$ cat src/rtl/serial_subtractor.sv
// ---------------------------------------------------------------------------
// serial_subtractor
//   Bit-serial unsigned subtractor computing a - b mod 2^WIDTH, one bit per
//   clock, LSB first. A subtraction is accepted in IDLE on start. It runs for
//   exactly WIDTH cycles and then holds the result in DONE until ack.
//
// Ports
//   clk    in   single clock, rising edge
//   rst_n  in   asynchronous active-low reset
//   start  in   begin a subtraction (sampled in IDLE only)
//   a      in   minuend    [WIDTH-1:0], latched on the accepting edge
//   b      in   subtrahend [WIDTH-1:0], latched on the accepting edge
//   ack    in   result acknowledge (sampled in DONE only)
//   busy   out  high while the bits are being processed (RUN)
//   done   out  high while the result is held (DONE)
//   diff   out  a - b mod 2^WIDTH of the last completed operation
//   borrow out  a < b (unsigned) of the last completed operation
//   zero   out  diff == 0 of the last completed operation
// ---------------------------------------------------------------------------
module serial_subtractor #(
  parameter int WIDTH = 6
) (
  input  logic             clk,
  input  logic             rst_n,
  input  logic             start,
  input  logic [WIDTH-1:0] a,
  input  logic [WIDTH-1:0] b,
  input  logic             ack,
  output logic             busy,
  output logic             done,
  output logic [WIDTH-1:0] diff,
  output logic             borrow,
  output logic             zero
);

  // The counter must be able to hold WIDTH-1. The result shift register
  // shifts in from the top, so WIDTH is expected to be at least 2.
  localparam int CW = (WIDTH > 1) ? $clog2(WIDTH) : 1;

  typedef enum logic [1:0] {
    IDLE = 2'd0,
    RUN  = 2'd1,
    DONE = 2'd2
  } state_t;

  state_t           state_reg;
  logic [WIDTH-1:0] a_sh_reg;
  logic [WIDTH-1:0] b_sh_reg;
  logic [WIDTH-1:0] res_sh_reg;
  logic [CW-1:0]    cnt_reg;
  logic             br_reg;

  // One full-subtractor slice on the current LSBs of the operand shifters.
  logic             ai;
  logic             bi;
  logic             d_bit;
  logic             br_next;
  logic [WIDTH-1:0] res_next;
  logic             last_bit;

  assign ai       = a_sh_reg[0];
  assign bi       = b_sh_reg[0];
  assign d_bit    = ai ^ bi ^ br_reg;
  assign br_next  = (~ai & bi) | (~(ai ^ bi) & br_reg);
  // Each new bit enters at the top. After WIDTH shifts, bit i sits at position i.
  assign res_next = {d_bit, res_sh_reg[WIDTH-1:1]};
  assign last_bit = (cnt_reg == CW'(WIDTH - 1));

  always_ff @(posedge clk or negedge rst_n) begin
    if (!rst_n) begin
      state_reg  <= IDLE;
      a_sh_reg   <= '0;
      b_sh_reg   <= '0;
      res_sh_reg <= '0;
      cnt_reg    <= '0;
      br_reg     <= 1'b0;
      busy       <= 1'b0;
      done       <= 1'b0;
      diff       <= '0;
      borrow     <= 1'b0;
      zero       <= 1'b0;
    end else begin
      case (state_reg)
        IDLE: begin
          if (start) begin
            a_sh_reg  <= a;
            b_sh_reg  <= b;
            cnt_reg   <= '0;
            br_reg    <= 1'b0;
            busy      <= 1'b1;
            state_reg <= RUN;
          end
        end

        RUN: begin
          a_sh_reg   <= a_sh_reg >> 1;
          b_sh_reg   <= b_sh_reg >> 1;
          res_sh_reg <= res_next;
          br_reg     <= br_next;
          cnt_reg    <= cnt_reg + 1'b1;
          if (last_bit) begin
            // The outputs change only here, so partial results never appear.
            diff      <= res_next;
            borrow    <= br_next;
            zero      <= (res_next == '0);
            busy      <= 1'b0;
            done      <= 1'b1;
            state_reg <= DONE;
          end
        end

        DONE: begin
          // start is ignored here, even when it arrives together with ack.
          if (ack) begin
            done      <= 1'b0;
            state_reg <= IDLE;
          end
        end

        default: begin
          busy      <= 1'b0;
          done      <= 1'b0;
          state_reg <= IDLE;
        end
      endcase
    end
  end

endmodule

$ cat config.mk
export PLATFORM = asap7
export DESIGN_NAME = serial_subtractor
export DESIGN_NICKNAME = d
export VERILOG_FILES = /design/src/rtl/serial_subtractor.sv
export SDC_FILE = /design/constraint.sdc
export NUM_CORES = 1
export LEC_CHECK = 0
export BUFFER_PORTS_ARGS = -buffer_cell BUFx2_ASAP7_75t_R
export CORE_MARGIN = 1.2
export CORE_UTILIZATION = 57
export CORNER = BC
export DETAILED_ROUTE_END_ITERATION = 6
export GPL_TIMING_DRIVEN = 0
export PLACE_DENSITY = 0.81
export SYNTH_ARGS = -nofsm -noshare
export SYNTH_HDL_FRONTEND = slang
export SYNTH_SLANG_ARGS = --single-unit
$ cat constraint.sdc
# times in ps, capacitances in fF
create_clock -name clk -period 190 [get_ports clk]
set_clock_uncertainty 5 [all_clocks]
set_input_delay 38 -clock clk [delete_from_list [all_inputs] [get_ports clk]]
set_output_delay 38 -clock clk [all_outputs]
set_load 1 [all_outputs]
==> results of run 1 <==
report_power, final:
group,switching [mW],total [mW],internal [mW]
Clock,0.0826,0.138,0.0554
Combinational,0.321,0.663,0.343
Sequential,0.107,0.542,0.435
through the flow:
stage               instances  hold slack (ps)    util
detailed placement        260            33.59  0.7130
global route              268            3.153  0.7277
floorplan                 189            16.10       -
CTS                       268            4.383  0.7277
finish                    268            5.603  0.7277
global placement          260            33.02  0.7130
Yosys cell counts:
library cell and instances:
AO22x1 2, BUFx6f 2, FAx1 1, NAND2x1 3, OAI21x1 3, AO221x1 1
OR4x1 2, DFFASRHQNx1 33, OR3x1 12, INVx2 1, BUFx4f 2, NOR2x2 1
OR2x2 2, OAI22x1 1, AND4x1 1, AO21x1 4, OA211x2 10, NAND2x2 1
AND3x1 5, TIEHIx1 1, NOR2x1 2, INVx3 1, BUFx2 3, INVx1 29
AND2x2 8, AOI21x1 18, OR5x1 1, OA21x2 7
cell families (layout without fill, tap and decap cells):
family / Yosys count / in the layout / synth area share
adders and majority gates: 1 / 1 / 0.008631
buffers and inverters: 38 / 71 / 0.09063
and+or+nand+nor: 38 / 38 / 0.1486
AOI/OAI and AO/OA: 46 / 46 / 0.2213
other: 1 / 33 / 0.001850
DFF: 33 / 33 / 0.5290
routing by layer:
metal,track usage,part of all wire
M6,0,0
M5,0.02372,0.040
M4,0.02487,0.060
M7,0,0
M3,0.1489,0.52
M2,0.1432,0.38
worst reg2reg max path, delay by kind of cell, from the launching register on:
family / cells / stage delay (ps)
DFF: 1 / 61
and+or+nand+nor: 2 / 46
buffers and inverters: 2 / 44
AOI/OAI and AO/OA: 1 / 13
cell type report:
class / instances / area, sq um / area share
plain buffers: 7 / 0.7436 / 0.02582
clock buffers: 8 / 0.5832 / 0.02025
inverters: 31 / 1.400 / 0.04861
multi-input cells: 85 / 8.952 / 0.3109
flip-flops and latches: 33 / 12.51 / 0.4344
well taps: 46 / 1.341 / 0.04658
tie cells: 33 / 1.443 / 0.05013
repair buffers: 25 / 1.823 / 0.06329
how the worst max path moves through the flow:
stage | start | to | slack, ps | depth (start not counted)
4_1_cts | state_reg[0] | cnt_reg[1] | 9 | 5
5_1_grt | state_reg[0] | cnt_reg[1] | 3 | 5
3_3_place_gp | state_reg[0] | a_sh_reg[1] | 15 | 5
6_report | state_reg[0] | cnt_reg[1] | 9 | 5
3_5_place_dp | state_reg[0] | cnt_reg[1] | 13 | 5
2_1_floorplan | state_reg[0] | a_sh_reg[0] | 26 | 5
==> metrics, run 1 <==
outcome finished, final reports clean; clk buf depth 2; Min-Delay Path Class in -> reg; Initial Utilization 0.5976; Hold Vio Cnt, Final 0; Reg2Reg Capture Point cnt_reg[1]; Setup violations, final 0; DRC 0; PortBufs 25; Worst-Skew Late Latency roughly 37 ps; Hold Path End b_sh_reg[5]; post-CTS sizing 0; Total Power 1.343 mW; critical path type reg -> reg; setup_tns 0 ps; area of the core 39.57 sq um; clock transition at the registers of the reported paths 20 ps; maximum number of pins on one net before global-route repair 34; post-route M2 wirelength 152 um; ANT nets after route 0; unrepaired setup endpoints after global routing no; Slew @ Worst Pin 110.0 ps; die height around 9 um; first-pass GRT wire length between 700 and 800 um; FF-to-FF path depth 5; drt wl/cell 1.496 um; CP top delay family flip-flops; critical path launch point type flop; most frequent cells in the layout 36 x BUFx2, 33 x DFFASRHQNx1, 33 x TIEHIx1; CTS tree built; final wirelength 401 um; register area share after synthesis 0.5290; drt initial violations 20; Final WS setup around 9.2 ps; Max Cap Viol 0; gr ovfl total 0; CP cell instances INVx3 > AND2x2 > BUFx4f > AND3x1 > AO21x1; share of cells above drive strength 1 0.3198; post-synth cell types 28; CP endpoint kind flop; CP max stage cell DFFASRHQNx1; Syn Inst Count between 150 and 200; pwr dens 46,650 nW/um^2; setup bufs post-CTS 0; Buf+Inv Stages, Crit Path 2; DP Area 28.21 sq um; clock sinks 33; width of the die 8.841 um; routed wl M3 208 um; maximum clock frequency 5530 MHz; CP max stage delay 61 ps; hold path cells 2; top cells by area, synth DFFASRHQNx1 53%, AOI21x1 8.9%, INVx1 5.4%, OA211x2 4.9%, OR3x1 4.4%; H-tree depth 2; Ys Warns 1; setup slack at placement 12.97 ps; min-delay src b[5]; CTS Buf Count 5; clk root buf BUFx2; Leak 12.78 nW; commonest non-fill, non-tap cell in the layout BUFx2; Post-Syn Area 23.65 sq um; R2R setup slack 9 ps; # nets final 238; vias 1,590; post-DP HPWL 307.3 um; Seq cells post-synth 33; M4 wire len 24 um; Worst R2R Start state_reg[0]; critical-path maximum fanout 10; max_slew headroom 0.6561; Slew Limit Fails 0; Tmin final 180.8 ps; via/cell ratio 5.933; post-synth top area share 0.5290; ant diodes 0; global placement routability congestion around 0.5; Syn Area/Cell ~0.15 sq um; P&R area growth vs syn 21.76%; total track usage 0.07012; worst vdd ir about 13,000 uV; vias in the first global route roughly 1,600; Worst EP required between 200 and 250 ps; I/O pin count 26; first drt pass iteration count 3; # hold bufs at CTS 0; Final Cycle Share 0.9518; Core Rows 23; top cell type by total area after synthesis DFFASRHQNx1; critical path data arrival time approximately 200 ps; filler cell count around 210; die area roughly 78 sq um; final instance area 28.80 sq um
No activity file was read; power rests on OpenSTA's default activity.
==> run 2: changes to the inputs <==
--- a/config.mk
+++ b/config.mk
@@ -7,11 +7,10 @@
 export LEC_CHECK = 0
 export BUFFER_PORTS_ARGS = -buffer_cell BUFx2_ASAP7_75t_R
 export CORE_MARGIN = 1.2
-export CORE_UTILIZATION = 57
+export CORE_UTILIZATION = 38
 export CORNER = BC
 export DETAILED_ROUTE_END_ITERATION = 6
 export GPL_TIMING_DRIVEN = 0
-export PLACE_DENSITY = 0.81
 export SYNTH_ARGS = -nofsm -noshare
 export SYNTH_HDL_FRONTEND = slang
 export SYNTH_SLANG_ARGS = --single-unit
==> metrics, run 2 (synthesized netlist as in run 1, its figures left out) <==
CTS tree built; critical path data arrival time approximately 200 ps; setup bufs post-CTS 0; Buf+Inv Stages, Crit Path 2; total track usage 0.04995; critical-path maximum fanout 10; Core Rows 28; gr ovfl total 0; first drt pass iteration count 3; Hold Vio Cnt, Final 0; CP endpoint kind flop; vias in the first global route 1,493; worst vdd ir slightly below 7000 uV; post-route M2 wirelength 171 um; Initial Utilization 0.3995; # hold bufs at CTS 0; post-CTS sizing 0; CP top delay family flip-flops; global placement routability congestion 0.5217; Slew Limit Fails 0; P&R area growth vs syn 23.12%; sequential cell area between 10 and 15 sq um; clk buf depth 2; DRC 0; drt initial violations 41; Hold Path End a_sh_reg[5]; post-DP HPWL about 290 um; Setup violations, final 0; drt wl/cell 1.502 um; clock transition at the registers of the reported paths 22 ps; max_slew headroom 0.6693; I/O pin count 26; R2R setup slack 9 ps; CP max stage cell DFFASRHQNx1; unrepaired setup endpoints after global routing no; critical path launch point type flop; Min-Delay Path Class in -> reg; routed wl M3 196 um; ant diodes 0; Worst-Skew Late Latency 37 ps; Reg2Reg Capture Point cnt_reg[1]; Total Power 1.353 mW; outcome finished, final reports clean; first-pass GRT wire length about 700 um; maximum clock frequency 5520 MHz; CTS Buf Count 5; pwr dens roughly 46,000 nW/um^2; final wirelength 416 um; CP cell instances INVx3 > AND2x2 > BUFx4f > AND3x1 > AO21x1; clock sinks 33; die area 105.8 sq um; hold path cells 2; commonest non-fill, non-tap cell in the layout BUFx2; Tmin final 181.2 ps; area of the core 59.19 sq um; min-delay src a[5]; most frequent cells in the layout 34 x BUFx2, 33 x DFFASRHQNx1, 33 x TIEHIx1; clk root buf BUFx2; maximum number of pins on one net before global-route repair 34; top layer in use M5; PortBufs 25; share of cells above drive strength 1 0.3167; # nets final around 240; width of the die between 10 and 15 um; Worst EP required 209 ps; M4 wire len 26 um; CP max stage delay between 60 and 70 ps; Max Cap Viol 0; FF-to-FF path depth 5; area of the multi-input gates 8.952 sq um; filler cell count 342; setup_tns 0 ps; Leak approximately 13 nW; Worst R2R Start state_reg[0]; vias 1,575; critical path type reg -> reg; Final Cycle Share 0.9535; Slew @ Worst Pin 105.8 ps; die height roughly 10 um; via/cell ratio ~5.7; H-tree depth 2; ANT nets after route 0
-- run 2: cell count changes in the layout (fill, tap and decap cells not counted), sizes merged --
cell / before / now
BUF: 40 / 39
-- run 2: routing by layer --
metal,global-route usage,vias up
M7,0,-
M6,0,0
M2,0.1081,881
M3,0.09156,61
M5,0.02429,0
M1,-,610
M4,0.02195,23
-- run 2: layout make-up --
class                   instances  area share
well taps                      56     0.05608
inverters                      31     0.04807
multi-input cells              85      0.3075
repair buffers                 25     0.06259
tie cells                      33     0.04957
plain buffers                   7     0.02554
flip-flops and latches         33      0.4296
clock buffers                   7     0.02103
-- run 2: where the power goes --
part / internal, mW / switching (mW) / total, mW
registers: 0.435 / 0.107 / 0.542
logic: 0.343 / 0.317 / 0.659
clock network: 0.0658 / 0.0856 / 0.151
-- run 2: per-stage QoR --
stage / util / instances / area (sq um) / hold WS, ps / setup slack (ps)
2_1_floorplan: - / 189 / 25.05 / 16.10 / 26.20
3_3_place_gp: 0.4815 / 270 / 28.50 / 33.04 / 14.46
3_5_place_dp: 0.4815 / 270 / 28.50 / 33.35 / 15.60
4_1_cts: 0.4919 / 277 / 29.12 / 3.338 / 11.37
5_1_grt: 0.4919 / 277 / 29.12 / 1.592 / 6.859
6_report: 0.4919 / 277 / 29.12 / 4.211 / 8.833
-- run 2: worst max path at each step --
stage                  from          end  cells past startpoint
2_1_floorplan  state_reg[0]  a_sh_reg[0]                      5
3_3_place_gp   state_reg[0]  a_sh_reg[1]                      5
3_5_place_dp   state_reg[0]   cnt_reg[1]                      5
4_1_cts        state_reg[0]   cnt_reg[1]                      5
5_1_grt        state_reg[0]   cnt_reg[1]                      5
6_report       state_reg[0]   cnt_reg[1]                      5
==> run 3: changes to the inputs <==
--- a/config.mk
+++ b/config.mk
@@ -6,11 +6,12 @@
 export NUM_CORES = 1
 export LEC_CHECK = 0
 export BUFFER_PORTS_ARGS = -buffer_cell BUFx2_ASAP7_75t_R
-export CORE_MARGIN = 1.2
+export CORE_MARGIN = 1
 export CORE_UTILIZATION = 38
 export CORNER = BC
 export DETAILED_ROUTE_END_ITERATION = 6
 export GPL_TIMING_DRIVEN = 0
+export SLEW_MARGIN = 0
 export SYNTH_ARGS = -nofsm -noshare
 export SYNTH_HDL_FRONTEND = slang
 export SYNTH_SLANG_ARGS = --single-unit
==> constraint.sdc (replaced) <==
# times in ps, capacitances in fF
create_clock -name clk -period 150 [get_ports clk]
set_clock_uncertainty 5 [all_clocks]
set_input_delay 30 -clock clk [delete_from_list [all_inputs] [get_ports clk]]
set_output_delay 30 -clock clk [all_outputs]
set_load 1 [all_outputs]
==> metrics, run 3 (synthesized netlist as in run 1, its figures left out) <==
CP endpoint kind flop; final wirelength roughly 440 um; critical path type reg -> reg; CP max stage delay about 48 ps; Worst EP required 168 ps; Final Util 0.5746; pwr dens 60,640 nW/um^2; critical path launch point type flop; drt initial violations 40; ant diodes 0; CTS tree built; Initial Utilization 0.3995; Sw Share 0.3485; Final WS setup -21.43 ps; maximum clock frequency 5833 MHz; unrepaired setup endpoints after global routing yes; Core Rows 28; Hold Vio Cnt, Final 2; worst vdd ir 10,880 uV; PortBufs 25; via/cell ratio between 5 and 6; first drt pass iteration count 4; Final Cycle Share 1.143; die height 9.888 um; P&R area growth vs syn 43.83%; P_sw 0.7189 mW; total track usage 0.06016; Setup violations, final 24; filler cell count 348; Sequential Power Share 0.328; max_slew headroom 0.6173; die area 97.77 sq um; H-tree depth 2; Hold WS -1.303 ps; CTS Buf Count 5; drt wl/cell 1.421 um; area of the core 59.19 sq um; share of cells above drive strength 1 0.4314; failing checks hold timing, setup timing; DRC 0; setup slack at placement -25.38 ps; most frequent cells in the layout 33 x DFFASRHQNx1, 33 x TIEHIx1, 33 x BUFx2; Max Cap Viol 0; I/O pin count 26; maximum number of pins on one net before global-route repair 34; clk buf depth 2; critical path data arrival time 189 ps; outcome finished, violations left; critical-path maximum fanout 3; R2R setup slack -21 ps; vias in the first global route 1,679; CP cell instances INVx2 > FAx1 > BUFx3 > OR4x1 > OAI21x1; Worst-Skew Late Latency 37 ps; clk root buf BUFx2; clock power share 0.092; combinational power share 0.581; post-DP HPWL 291.5 um; ANT nets after route 0; Slew @ Worst Pin 122.5 ps; CP max stage cell DFFASRHQNx1; gr ovfl total 0; width of the die ~9.9 um; vias about 1,700; Tmin final approximately 170 ps; Slew Limit Fails 0; Min-Delay Path Class in -> async; Leak 19.49 nW; first-pass GRT wire length between 700 and 800 um; global placement routability congestion between 0.5 and 0.6; clock transition at the registers of the reported paths 23 ps; clock sinks 33; # nets final 272; Internal 1.344 mW
-- run 3: worst paths after layout --
kind,start,to,cells past startpoint
setup / recovery,b_sh_reg[0],zero,5
hold / removal,rst_n,diff[0],1
setup reg to reg,b_sh_reg[0],zero,5
hold reg to reg,zero,zero,1
max in group asynchronous,rst_n,a_sh_reg[5],1
min in group clk,ack,state_reg[1],3
-- run 3: power groups by stage --
stage | logic, mW | clock network [mW] | registers (mW)
floorplan | 0.725 | 0 | 0.682
global placement | 0.842 | 0 | 0.698
detailed placement | 0.846 | 0 | 0.699
CTS | 1.15 | 0.191 | 0.676
global route | 1.25 | 0.200 | 0.687
finish | 1.20 | 0.189 | 0.676
-- run 3: cell type report --
type	instances	area, sq um	area share
tap	56	1.633	0.04801
timing repair buffer	60	5.876	0.1727
tie	33	1.443	0.04243
sequential	33	12.51	0.3678
multi-input combinational	85	9.521	0.2799
buffer	6	0.9914	0.02915
inverter	31	1.429	0.04201
clock buffer	7	0.6124	0.01800
-- run 3: worst max-delay path: cells and delay by family (launching register included) --
kind            cells  cell delay [ps]
simple gates        1               27
flops               1               48
fa+ha+maj           1               42
buf+inv             2               28
compound gates      1                7
-- run 3: per-layer routing --
metal	global-route usage	vias to the layer above	routed length, um
M7	0	-	0
M6	0	0	0
M5	0.02326	0	21
M4	0.02315	26	30
M3	0.1160	75	216
M2	0.1333	948	174
M1	-	678	-
-- run 3: repair_timing --
item | 4_1_cts | 5_1_grt
setup buffers | 27 | 4
hold buffers | 2 | 0
pin swaps | 21 | 13
cloned | 1 | 1
gates resized for setup | 29 | 15
endpoints found under the setup margin | 24 | 32
endpoints found under the hold margin | 2 | 0
-- run 3: through the flow --
step / hold slack (ps) / instances / TNS [ps] / instance area (sq um) / power [mW]
final: -1.303 / 311 / -255.1 / 34.02 / 2.063
after global routing: 0.7496 / 311 / -313.7 / 34.02 / 2.138
after CTS: 1.018 / 307 / -214.5 / 33.23 / 2.017
after detailed placement: 33.20 / 270 / -354.5 / 28.58 / 1.545
after global placement: 32.92 / 270 / -363.4 / 28.58 / 1.539
after floorplan: 8.097 / 189 / -130.2 / 25.12 / 1.407
